`config.mk`:
```
export PLATFORM = ihp-sg13g2
export DESIGN_NAME = xor8_arbiter_flat
export DESIGN_NICKNAME = d
export VERILOG_FILES = /design/src/rtl/xor8_arbiter_if.sv /design/src/rtl/xor8_arbiter.sv /design/src/flat_wrapper.sv
export SDC_FILE = /design/constraint.sdc
export NUM_CORES = 1
export LEC_CHECK = 0
export BUFFER_PORTS_ARGS = -buffer_cell sg13g2_buf_2
export CORE_AREA = 25 25 88 91
export DETAILED_ROUTE_END_ITERATION = 7
export DIE_AREA = 0 0 113 116
export MAX_ROUTING_LAYER = Metal4
export PLACE_DENSITY = 0.62
export SLEW_MARGIN = 0
export SYNTH_ARGS = -nofsm -noshare
export SYNTH_HDL_FRONTEND = slang
export SYNTH_SLANG_ARGS = --single-unit
```
`constraint.sdc`:
```
create_clock -name i_clk -period 0.9 [get_ports i_clk]
set_input_delay 0.09 -clock i_clk [delete_from_list [all_inputs] [get_ports i_clk]]
set_output_delay 0.09 -clock i_clk [all_outputs]
set_load 0.03 [all_outputs]
```
`src/rtl/xor8_arbiter_if.sv`:
```
// Handshake bundle between two operand requesters, the shared-XOR arbiter and
// the result consumer.
interface xor8_arbiter_if;
    logic       req0_valid;
    logic [7:0] req0_a;
    logic [7:0] req0_b;
    logic       req0_ready;
    logic       req1_valid;
    logic [7:0] req1_a;
    logic [7:0] req1_b;
    logic       req1_ready;
    logic       res_valid;
    logic [7:0] res_data;
    logic       res_id;
    logic       res_ready;

    modport master (
        output req0_valid, req0_a, req0_b,
        output req1_valid, req1_a, req1_b,
        output res_ready,
        input  req0_ready, req1_ready,
        input  res_valid, res_data, res_id
    );

    modport slave (
        input  req0_valid, req0_a, req0_b,
        input  req1_valid, req1_a, req1_b,
        input  res_ready,
        output req0_ready, req1_ready,
        output res_valid, res_data, res_id
    );
endinterface

```
`src/rtl/xor8_arbiter.sv`:
```
// Round-robin arbiter sharing one XOR8 gate unit between two requesters,
// with a one-entry result register tagged by requester id.

module xor8 (
    input  logic [7:0] i_a,
    input  logic [7:0] i_b,
    output logic [7:0] o_y
);
    for (genvar g = 0; g < 8; g++) begin : g_bit
        xor u_xor (o_y[g], i_a[g], i_b[g]);
    end
endmodule

// state    | meaning
// ST_EMPTY | result register holds nothing
// ST_FULL  | result register holds a result awaiting the consumer
module xor8_arbiter #(
    parameter bit RESET_PRIO = 1'b0
) (
    input  logic          i_clk,
    input  logic          i_rst,
    xor8_arbiter_if.slave io_bus
);
    localparam logic [0:0] ST_EMPTY = 1'b0;
    localparam logic [0:0] ST_FULL  = 1'b1;

    logic [0:0] r_state;
    logic       r_last;
    logic [7:0] r_res_data;
    logic       r_res_id;

    logic       w_full;
    logic       w_can_accept;
    logic       w_pick;
    logic       w_gnt0;
    logic       w_gnt1;
    logic       w_accept;
    logic [7:0] w_op_a;
    logic [7:0] w_op_b;
    logic [7:0] w_xor;

    assign w_full       = (r_state == ST_FULL);
    assign w_can_accept = !i_rst && (!w_full || io_bus.res_ready);

    // With both requesting, the one not granted last wins.
    always_comb begin
        w_pick = io_bus.req1_valid;
        if (io_bus.req0_valid && io_bus.req1_valid) begin
            w_pick = ~r_last;
        end
    end

    assign w_gnt0   = w_can_accept && io_bus.req0_valid && !w_pick;
    assign w_gnt1   = w_can_accept && io_bus.req1_valid &&  w_pick;
    assign w_accept = w_gnt0 || w_gnt1;

    assign w_op_a = w_pick ? io_bus.req1_a : io_bus.req0_a;
    assign w_op_b = w_pick ? io_bus.req1_b : io_bus.req0_b;

    xor8 u_xor8 (
        .i_a (w_op_a),
        .i_b (w_op_b),
        .o_y (w_xor)
    );

    always_ff @(posedge i_clk) begin
        if (i_rst) begin
            r_state    <= ST_EMPTY;
            r_res_data <= 8'h00;
            r_res_id   <= 1'b0;
            r_last     <= ~RESET_PRIO;
        end else if (w_accept) begin
            r_state    <= ST_FULL;
            r_res_data <= w_xor;
            r_res_id   <= w_pick;
            r_last     <= w_pick;
        end else if (w_full && io_bus.res_ready) begin
            r_state    <= ST_EMPTY;
        end
    end

    assign io_bus.req0_ready = w_gnt0;
    assign io_bus.req1_ready = w_gnt1;
    assign io_bus.res_valid  = w_full;
    assign io_bus.res_data   = r_res_data;
    assign io_bus.res_id     = r_res_id;
endmodule
```
`src/flat_wrapper.sv`:
```
// flat-port wrapper written by rule: the top's interface ports become plain ports
module xor8_arbiter_flat 
#(
    parameter bit RESET_PRIO = 1'b0
)
  (i_clk, i_rst, io_bus_req0_valid, io_bus_req0_a, io_bus_req0_b, io_bus_req1_valid, io_bus_req1_a, io_bus_req1_b, io_bus_res_ready, io_bus_req0_ready, io_bus_req1_ready, io_bus_res_valid, io_bus_res_data, io_bus_res_id);
  xor8_arbiter_if io_bus_i ();
  input  logic i_clk;
  input  logic i_rst;
  input wire logic [$bits(io_bus_i.req0_valid)-1:0] io_bus_req0_valid;
  input wire logic [$bits(io_bus_i.req0_a)-1:0] io_bus_req0_a;
  input wire logic [$bits(io_bus_i.req0_b)-1:0] io_bus_req0_b;
  input wire logic [$bits(io_bus_i.req1_valid)-1:0] io_bus_req1_valid;
  input wire logic [$bits(io_bus_i.req1_a)-1:0] io_bus_req1_a;
  input wire logic [$bits(io_bus_i.req1_b)-1:0] io_bus_req1_b;
  input wire logic [$bits(io_bus_i.res_ready)-1:0] io_bus_res_ready;
  output wire logic [$bits(io_bus_i.req0_ready)-1:0] io_bus_req0_ready;
  output wire logic [$bits(io_bus_i.req1_ready)-1:0] io_bus_req1_ready;
  output wire logic [$bits(io_bus_i.res_valid)-1:0] io_bus_res_valid;
  output wire logic [$bits(io_bus_i.res_data)-1:0] io_bus_res_data;
  output wire logic [$bits(io_bus_i.res_id)-1:0] io_bus_res_id;
  assign io_bus_i.req0_valid = io_bus_req0_valid;
  assign io_bus_i.req0_a = io_bus_req0_a;
  assign io_bus_i.req0_b = io_bus_req0_b;
  assign io_bus_i.req1_valid = io_bus_req1_valid;
  assign io_bus_i.req1_a = io_bus_req1_a;
  assign io_bus_i.req1_b = io_bus_req1_b;
  assign io_bus_i.res_ready = io_bus_res_ready;
  assign io_bus_req0_ready = io_bus_i.req0_ready;
  assign io_bus_req1_ready = io_bus_i.req1_ready;
  assign io_bus_res_valid = io_bus_i.res_valid;
  assign io_bus_res_data = io_bus_i.res_data;
  assign io_bus_res_id = io_bus_i.res_id;
  xor8_arbiter #(.RESET_PRIO(RESET_PRIO)) u_core (.i_clk(i_clk), .i_rst(i_rst), .io_bus(io_bus_i));
endmodule
```
After elaboration in Yosys (flattened, before gate mapping):

Index checks and enable logic that the tools add are counted.

* register bits after elaboration: 11
* bits of input ports: 37
* output and inout bits: 12

* muxes and demuxes: 5
* bitwise operators: 9
* reduce and logical (&&, ||, !) cells: 13

Operator list (number)
* 8-bit two-way mux: 2
* 1-bit bitwise XOR: 8
* 1-bit logical AND: 7
* 1-bit logical NOT: 3
* 1-bit two-way mux: 3
* 1-bit logical OR: 2
* 2-bit nonzero test: 1
* 1-bit NOT: 1

Logic depth before layout (Yosys ltp):

Gate-level depths: netlist of run 1.

* word-level depth: 7
* mapped depth: 5

Hierarchy:

Synthesis of run 1 repeated with hierarchy kept, for this count alone.

* cells, all modules: 74
* area total of the unflattened synthesis: 1413.4 um2

By module, submodules not included
* xor8_arbiter: instances 1, cells each 66, area an instance 1297.3 um2
* xor8: instances 1, cells each 8, area an instance 116.1 um2

Worst setup path before layout of run 1:

No wires, ideal clock.

* path type: reg-to-output
* start: register u_core.r_state (netlist: u_core.io_bus.res_valid)
* end: output port io_bus_req0_ready
* arrival: 0.714 ns
* required time: 0.810 ns
* path slack: 0.096 ns
* stages on the path, launching flop included: 5
* cells stage by stage: dfrbpq_1 nand2b_2 nor2b_2 nand2_1 nor2_1

* word-level cells in the longest chain between the ends: 5

RTL lines
* from (decl): line xor8_arbiter.sv:27 `logic [0:0] r_state;`
* from (signal assigned): line xor8_arbiter.sv:68 `r_state <= ST_EMPTY;`
* from (signal assigned): line xor8_arbiter.sv:73 `r_state <= ST_FULL;`
* from (signal assigned): line xor8_arbiter.sv:78 `r_state <= ST_EMPTY;`
* 1-bit logical NOT: line xor8_arbiter.sv:43 `assign w_can_accept = !i_rst && (!w_full || io_bus.res_ready);`
* 1-bit logical OR: line xor8_arbiter.sv:43
* 1-bit logical AND: line xor8_arbiter.sv:43
* 1-bit logical AND (2 in a row): line xor8_arbiter.sv:53 `assign w_gnt0 = w_can_accept && io_bus.req0_valid && !w_pick;`
* to (decl): line flat_wrapper.sv:17 `output wire logic [$bits(io_bus_i.req0_ready)-1:0] io_bus_req0_ready;`

No other way between the ends.

Final worst setup path of run 1:

* start: register u_core.r_state (netlist: u_core.io_bus.res_valid)
* end: output port io_bus_req1_ready

* word-level cells in the longest chain between the ends: 5

RTL lines
* 1-bit logical NOT: line xor8_arbiter.sv:43
* 1-bit logical OR: line xor8_arbiter.sv:43
* 1-bit logical AND: line xor8_arbiter.sv:43
* 1-bit logical AND (2 in a row): line xor8_arbiter.sv:54 `assign w_gnt1 = w_can_accept && io_bus.req1_valid && w_pick;`
* to (decl): line flat_wrapper.sv:18 `output wire logic [$bits(io_bus_i.req1_ready)-1:0] io_bus_req1_ready;`

No other way between the ends.

==> flow_summary_export.csv, run 1 <==
group,metric,value,unit
routing,wirelength,3320,um
die,start_util,31.1,%
routing,vias,660,
grt,grt_max_degree,9,
hold_path,holdCritPathClass,"input port to flip-flop",
clocking,cts_hold_buf,0,
logic_synthesis,synthesis.area,0.00125,mm2
pwr,p_per_area,636,mW/mm2
die,dieArea,0.0131,mm2
logic_synthesis,ys_warn_count,1,
routing,drc_errors,0,
sta,finalHoldWorstSlack,0.0771,ns
logic_synthesis,syn_area_per_cell,17.3,um2
layout,mostFrequentLayoutCells,"buf_2, xnor2_1, nand2_1, tiehi, dfrbpq_1",
die,taps,0,
placed_design,portBuffers,48,
logic_synthesis,yosys-mux-area-fraction,11.6,%
pwr,combPwrFrac,24.2,%
pwr,switching_power,257,uW
sta,finalHoldViolCount,0,
sta,drv_fanout,0,
sta,period_share,95.3,%
clocking,cts_sinks,11,
logic_synthesis,synth_comb_area_leader,"XOR/XNOR gates",
status,status,"complete, no violations",
placed_design,placed_cells,131,
routing,wl_metal3,1600,um
worst_setup_path,ff2ff_path_depth,5,
clocking,cts_tree,"done",
logic_synthesis,synth-simple-area-share,13.8,%
routing,viasPerCell,4.75,
clocking,cts_max_path_buffers,2,
routing,dr.pass1.iters,3,
placed_design,dpl-instance-area,0.00176,mm2
die,dieHeight,116,um
sta,clock_skew,0.00224,ns
grt,first_global_vias,716,
worst_setup_path,setup.worst_path.class,"flip-flop to output pin",
clocking,cts_root_buffer,"buf_2",
worst_setup_path,crit_arrival,0.77,ns
sta,fmax,1.17,GHz
logic_synthesis,ys_seq_area_share,43.2,%
hold_path,min_from,"i_rst",
hold_path,min_path_cells,2,
die,coreArea,0.00401,mm2
layout,final_cells,139,
logic_synthesis,synth_seq_cells,11,
worst_setup_path,end_kind,"output pin",
clocking,clkTransAtPathRegs,0.06,ns
die,die_w,113,um
die,rows,17,
layout,fin_area,0.00186,mm2
pwr,intPower,928,uW
clocking,clk_latency,0.17,ns
sta,setup_viol,0,
placed_design,hpwl,2860,um
sta,finalSetupTns,0,ns
grt,grtUsageTotal,4.85,%
logic_synthesis,yosysUniqueCellTypes,17,
layout,num_antenna_cells,0,
pwr,p_sw_share,21.7,%
layout,n_fill_cell,252,
layout,fin_nets,177,
logic_synthesis,synthCells,72,
clocking,htree_levels,1,
run,drv_cap,0,
pwr,pwr-share-seq,61.0,%
placed_design,gp_congestion,0.669,
worst_setup_path,r2r_end,"u_core.io_bus.res_data[5]",
routing,metal4_length,30,um
routing,drtIter0Drc,21,
layout,area_growth,49.5,%
hold_path,whs_endpoint,"u_core.io_bus.res_valid",
routing,ant_nets,0,
sta,slew_headroom,92.7,%
layout,final_common_cell,"buf_2",
clocking,cts_buffers,3,
die,ios,49,
pwr,clkPwrFrac,14.8,%
worst_setup_path,r2r-start,"u_core.r_last",
worst_setup_path,worstPathRequired,0.81,ns
grt,grt_overflow,0,
logic_synthesis,synth_compound_area_share,10.5,%
logic_synthesis,synth_xor_area_share,18.6,%
layout,drive_above_1_share,44.6,%
routing,wl_per_cell,23.9,um
worst_setup_path,regToRegSetupSlack,0.05,ns
worst_setup_path,cp_max_fo,3,
sta,slew_viol_final,0,
sta,min_period,0.857,ns
worst_setup_path,worstSetupStartpointType,"flip-flop",
pwr,max-vdd-ir-drop,5.24,mV
sta,tightest_slew,0.182,ns
grt,grt_first_pass_wirelength,4780,um
pwr,power_leakage,144,nW
grt,antenna_found_initial,0,
routing,routedLengthmetal2,1690,um
stage by stage:
stage | worst slack [ns] | power [mW] | util [%]
floorplan | 0.0965 | 0.889 | -
global placement | 0.123 | 1.00 | 43.8
detailed placement | 0.0876 | 1.01 | 43.8
CTS | 0.00894 | 1.19 | 45.2
global route | -0.0160 | 1.24 | 46.5
finish | 0.0425 | 1.19 | 46.5
worst max-delay path, stage by stage, from the launching register on:
cell and delay, ns:
dfrbpq_2 0.20, nand2b_2 0.03, nor2b_2 0.12, and2_1 0.13, buf_4 0.12
sequential cells by signal (all words and copies together), names as in the netlist:
register / flops
u_core.io_bus.res_data: 8
u_core.io_bus.res_id: 1
u_core.io_bus.res_valid: 1
u_core.r_last: 1
routing by layer:
| layer | global-route usage, % | vias to the layer above | share of wire (%) |
|---|---|---|---|
| Metal1 | - | 371 | - |
| Metal2 | 8.58 | 285 | 51 |
| Metal3 | 5.74 | 4 | 48 |
| Metal4 | 0 | 0 | 0.90 |
| Metal5 | - | - | 0 |
kinds of logic (layout without fill, tap and decap cells):
family / after synthesis / after routing
and+or+nand+nor: 21 / 21
xor gates and xnor gates: 16 / 16
AOI/OAI and AO/OA: 13 / 13
DFF: 11 / 11
muxes: 8 / 8
buffers and inverters: 2 / 59
other: 1 / 11
repair_timing:
action	in CTS	in global routing
setup buffers	2	2
setup endpoints to repair	2	7
pin swaps	0	0
hold endpoints to repair	0	0
gates resized for setup	2	6
power by group through the flow:
stage | Combinational (mW) | Sequential (mW) | Clock (mW)
final | 0.287 | 0.723 | 0.176
after global routing | 0.314 | 0.724 | 0.206
after floorplan | 0.119 | 0.770 | 0
after global placement | 0.269 | 0.733 | 0
after CTS | 0.278 | 0.722 | 0.186
after detailed placement | 0.274 | 0.734 | 0
synthesized netlist by cell type (all sizes together):
master	number	area share, %
xnor2	16	19
nand2	13	7.9
dfrbpq	11	43
mux2	8	12
o21ai	8	5.8
a21oi	4	3.8
nor2	4	2.3
a22oi	1	0.87
and2	1	0.73
buf	1	1.2
inv	1	0.44
nand2b	1	1.2
nor2b	1	1.0
or2	1	0.73
tiehi	1	0.58
worst max-delay path by stage:
stage	start	end
final	u_core.io_bus.res_valid	io_bus_req1_ready
after detailed placement	io_bus_res_ready	u_core.io_bus.res_data[0]
after global routing	u_core.io_bus.res_valid	io_bus_req0_ready
after CTS	u_core.r_last	io_bus_req1_ready
after floorplan	u_core.io_bus.res_valid	io_bus_req0_ready
after global placement	io_bus_res_ready	u_core.io_bus.res_data[3]
final cells by class:
class / count / area (um2) / share of cell area, %
inverter: 1 / 5.44 / 0.292
timing repair buffer: 54 / 519 / 27.8
clock buffer: 3 / 27.2 / 1.46
tie: 11 / 79.8 / 4.28
clock inverter: 1 / 5.44 / 0.292
multi-input combinational: 58 / 684 / 36.7
sequential: 11 / 543 / 29.1
Power figures use the tool's default switching activity.
==> run 2, diff against run 1 <==
--- a/config.mk
+++ b/config.mk
@@ -9,7 +9,6 @@
 export CORE_AREA = 25 25 88 91
 export DETAILED_ROUTE_END_ITERATION = 7
 export DIE_AREA = 0 0 113 116
-export MAX_ROUTING_LAYER = Metal4
 export PLACE_DENSITY = 0.62
 export SLEW_MARGIN = 0
 export SYNTH_ARGS = -nofsm -noshare
==> constraint.sdc (replaced) <==
create_clock -name i_clk -period 0.8 [get_ports i_clk]
set_input_delay 0.08 -clock i_clk [delete_from_list [all_inputs] [get_ports i_clk]]
set_output_delay 0.08 -clock i_clk [all_outputs]
set_load 0.03 [all_outputs]
==> flow_summary_export.csv, run 2 (synthesis gave the netlist of run 1 again) <==
group,metric,value,unit
status,status,"finished, violations left",
status,violations,"setup timing",
clocking,cts_sinks,11,
die,coreArea,0.00401,mm2
routing,metal4_length,12,um
worst_setup_path,end_kind,"output pin",
layout,mostFrequentLayoutCells,"buf_2, xnor2_1, nand2_1, tiehi, dfrbpq_1",
sta,finalSetupTns,-0.106,ns
layout,largest_register_ffs,8,
worst_setup_path,cp_max_fo,3,
worst_setup_path,path_cells,"nand2b_2 > nor2b_2 > nand2_2 > nor2_2 > buf_8",
die,dieHeight,116,um
routing,wl_metal3,1580,um
die,die_w,113,um
die,start_util,31.1,%
clocking,clkTransAtPathRegs,0.07,ns
clocking,clk_latency,0.17,ns
die,rows,17,
worst_setup_path,cp_num_buf_inv,1,
placed_design,dp_slack,-0.0162,ns
clocking,cts_hold_buf,0,
sta,min_period,0.844,ns
sta,clock_skew,0.000616,ns
sta,setup_ws,-0.0444,ns
worst_setup_path,worstSetupStartpointType,"flip-flop",
sta,finalHoldWorstSlack,0.0624,ns
placed_design,gp_congestion,0.536,
clocking,cts_root_buffer,"buf_2",
routing,wl_per_cell,24.2,um
worst_setup_path,crit_arrival,0.76,ns
die,ios,49,
layout,fin_util,46.9,%
clocking,cts_max_path_buffers,2,
sta,rsz0062_at_grt,"true",
routing,wirelength,3350,um
sta,period_share,106,%
sta,slew_viol_final,0,
routing,vias,650,
clocking,cts_buffers,3,
pwr,max-vdd-ir-drop,6.72,mV
routing,routedLengthmetal2,1760,um
routing,ant_nets,0,
worst_setup_path,cp_top_family,"simple AND/OR/NAND/NOR gates",
worst_setup_path,setup.worst_path.class,"flip-flop to output pin",
sta,slew_headroom,94.7,%
hold_path,holdCritPathClass,"input port to flip-flop",
placed_design,portBuffers,48,
sta,finalHoldViolCount,0,
clocking,cts_tree,"done",
grt,first_global_vias,717,
layout,num_antenna_cells,0,
placed_design,dpl-instance-area,0.00176,mm2
grt,grtUsageTotal,3.62,%
worst_setup_path,startpoint,"u_core.io_bus.res_valid",
worst_setup_path,r2r-start,"u_core.r_last",
hold_path,min_from,"i_rst",
layout,final_common_cell,"buf_2",
worst_setup_path,critical_path.slowest_cell,"dfrbpq_2",
layout,drive_above_1_share,44.9,%
sta,setup_viol,4,
routing,drc_errors,0,
sta,drv_fanout,0,
clocking,htree_levels,1,
routing,drtIter0Drc,25,
grt,grt_max_degree,9,
routing,dr.pass1.iters,2,
run,drv_cap,0,
grt,grt_overflow,0,
pwr,p_per_area,713,mW/mm2
layout,fin_area,0.00188,mm2
routing,viasPerCell,4.71,
die,dieArea,0.0131,mm2
sta,fmax,1.18,GHz
grt,grt_first_pass_wirelength,5020,um
grt,antenna_found_initial,0,
worst_setup_path,worstPathRequired,0.72,ns
layout,area_growth,50.9,%
die,taps,0,
worst_setup_path,crit_path_max_incr_delay,0.20,ns
placed_design,hpwl,2880,um
sta,tightest_slew,0.133,ns
pwr,power_leakage,142,nW
layout,fin_nets,176,
-- run 2: cell types whose count changed in the layout (fill, tap and decap cells not counted) --
cell and change:
nand2_1 -1, buf_4 -1, and2_2 +1, buf_8 +2, and2_1 -1, buf_2 -2
nand2_2 +1, dfrbpq_2 -1, dfrbpq_1 +1
-- run 2: final cells by class --
type	instances	area, um2
sequential	11	541
clock inverter	1	5.44
clock buffer	3	27.2
timing repair buffer	53	533
multi-input combinational	58	689
tie	11	79.8
fill	259	2130
inverter	1	5.44
-- run 2: power by group --
part | total [mW] | internal, mW | switching [mW]
registers | 0.813 | 0.797 | 0.0168
clock network | 0.199 | 0.0789 | 0.120
logic | 0.329 | 0.172 | 0.157
-- run 2: routing by layer --
layer   track usage [%]  up-vias  share of wire [%]
Metal4                0        0               0.36
Metal2             8.68      281                 53
Metal5                0        -                  0
Metal3             6.02        2                 47
Metal1                -      367                  -
-- run 2: path summary, 6_finish.rpt --
path	end	slack (ns)	cells after the start
worst max-delay path	io_bus_req0_ready	-0.04	5
worst min-delay path	u_core.io_bus.res_valid	0.06	2
worst max register to register	u_core.io_bus.res_data[3]	-0.02	4
worst min register to register	u_core.io_bus.res_data[4]	0.29	2
-- run 2: through the flow --
| step | power (mW) | std cells |
|---|---|---|
| floorplan | 1.00 | 82 |
| global placement | 1.13 | 130 |
| detailed placement | 1.14 | 130 |
| CTS | 1.35 | 138 |
| global route | 1.40 | 138 |
| finish | 1.34 | 138 |
-- run 2: what timing repair did --
item / 4_1_cts / 5_1_grt
hold endpoints to repair: 0 / 0
pin swaps: 3 / 1
setup endpoints to repair: 10 / 10
setup buffers: 4 / 0
gates resized for setup: 7 / 1
==> run 3, diff against run 2 <==
--- a/config.mk
+++ b/config.mk
@@ -9,7 +9,7 @@
 export CORE_AREA = 25 25 88 91
 export DETAILED_ROUTE_END_ITERATION = 7
 export DIE_AREA = 0 0 113 116
-export PLACE_DENSITY = 0.62
+export PLACE_DENSITY_LB_ADDON = 0.15
 export SLEW_MARGIN = 0
 export SYNTH_ARGS = -nofsm -noshare
 export SYNTH_HDL_FRONTEND = slang
==> flow_summary_export.csv, run 3 (synthesis gave the netlist of run 1 again) <==
group,metric,value,unit
routing,wl_metal3,1370,um
die,start_util,31.1,%
routing,drc_errors,0,
layout,drive_above_1_share,44.8,%
routing,metal4_length,120,um
die,die_w,113,um
pwr,power_leakage,141,nW
sta,rsz0062_at_grt,"true",
grt,grt_first_pass_wirelength,5080,um
clocking,cts_sinks,11,
grt,antenna_found_initial,0,
routing,routedLengthmetal2,1930,um
routing,wl_per_cell,23.9,um
worst_setup_path,cp_max_fo,3,
sta,tightest_slew,0.177,ns
placed_design,hpwl,2950,um
worst_setup_path,crit_path_max_incr_delay,0.20,ns
routing,drtIter0Drc,27,
layout,fin_area,0.00189,mm2
placed_design,portBuffers,48,
clocking,htree_levels,1,
layout,n_fill_cell,261,
layout,num_antenna_cells,0,
clocking,clkTransAtPathRegs,0.06,ns
sta,fmax,1.20,GHz
pwr,p_per_area,706,mW/mm2
clocking,cts_tree,"done",
worst_setup_path,setup.worst_path.class,"flip-flop to output pin",
grt,grtUsageTotal,3.75,%
routing,viasPerCell,4.50,
clocking,cts_hold_buf,0,
layout,fin_nets,181,
die,rows,17,
placed_design,placed_cells,131,
placed_design,dp_slack,0.00195,ns
sta,setup_viol,8,
worst_setup_path,crit_arrival,0.75,ns
layout,final_common_cell,"buf_2",
status,violations,"setup timing",
worst_setup_path,r2r-start,"u_core.io_bus.res_valid",
sta,slew_headroom,92.9,%
die,taps,0,
sta,finalHoldWorstSlack,0.0776,ns
worst_setup_path,critical_path.slowest_cell,"dfrbpq_2",
clocking,cts_buffers,3,
sta,finalHoldViolCount,0,
die,ios,49,
layout,mostFrequentLayoutCells,"buf_2, xnor2_1, nand2_1, tiehi, dfrbpq_1",
worst_setup_path,worstPathRequired,0.72,ns
sta,finalSetupTns,-0.109,ns
sta,min_period,0.834,ns
status,status,"finished, violations left",
pwr,max-vdd-ir-drop,13.2,mV
sta,setup_ws,-0.0335,ns
worst_setup_path,path_cells,"nand2b_2 > nor2b_2 > nand2_1 > nor2_1 > buf_2",
hold_path,holdCritPathClass,"input port to flip-flop",
worst_setup_path,worstSetupStartpointType,"flip-flop",
clocking,cts_root_buffer,"buf_2",
layout,area_growth,51.5,%
routing,highest_layer,"Metal4",
die,coreArea,0.00401,mm2
placed_design,gp_congestion,0.535,
routing,vias,643,
sta,period_share,104,%
routing,wirelength,3420,um
run,drv_cap,0,
clocking,cts_max_path_buffers,2,
die,dieArea,0.0131,mm2
worst_setup_path,end_kind,"output pin",
sta,clock_skew,0.00140,ns
sta,drv_fanout,0,
placed_design,dpl-instance-area,0.00179,mm2
routing,ant_nets,0,
routing,dr.pass1.iters,4,
grt,grt_max_degree,9,
grt,first_global_vias,705,
worst_setup_path,startpoint,"u_core.io_bus.res_valid",
clocking,clk_latency,0.16,ns
grt,grt_overflow,0,
hold_path,min_from,"i_rst",
sta,slew_viol_final,0,
layout,largest_register_ffs,8,
die,dieHeight,116,um
worst_setup_path,regToRegSetupSlack,-0.01,ns
layout,final_cells,143,
[run 3: per-layer routing]
metal   GRT usage [%]  up-vias
Metal2           10.3      251
Metal1              -      376
Metal3           5.24       16
Metal5              0        -
Metal4              0        0
[run 3: area by class of cell]
type / instances / area [um2] / area share, %
Clock buffer: 3 / 27.2 / 1.44
Inverter: 1 / 5.44 / 0.288
Sequential cell: 11 / 543 / 28.7
Tie cell: 11 / 79.8 / 4.23
Timing Repair Buffer: 58 / 548 / 29.0
Multi-Input combinational cell: 58 / 680 / 36.0
Clock inverter: 1 / 5.44 / 0.288
[run 3: repair_timing]
action	in CTS	in global routing
setup endpoints to repair	3	12
gates resized for setup	4	5
pin swaps	2	2
setup buffers	9	0
[run 3: final timing paths]
check / endpoint / cells after the start
max: io_bus_req0_ready / 5
min: u_core.io_bus.res_valid / 2
min reg2reg: u_core.io_bus.res_data[4] / 2
max reg2reg: u_core.io_bus.res_data[3] / 5
[run 3: through the flow]
| step | total power, mW | util [%] |
|---|---|---|
| global route | 1.40 | 47.1 |
| finish | 1.33 | 47.1 |
| global placement | 1.14 | 44.6 |
| floorplan | 1.00 | - |
| detailed placement | 1.14 | 44.6 |
| CTS | 1.35 | 47.5 |
[run 3: power breakdown]
part           switching (mW)  internal [mW]
Clock                   0.111         0.0787
Sequential             0.0163          0.799
Combinational           0.158          0.172
Total                   0.285           1.05
[run 3: worst max-delay path: cells and delay by family, from the launching register on]
family | cells | cell delay (ns)
simple gates | 4 | 0.26
buf+inv | 1 | 0.12
flops | 1 | 0.20
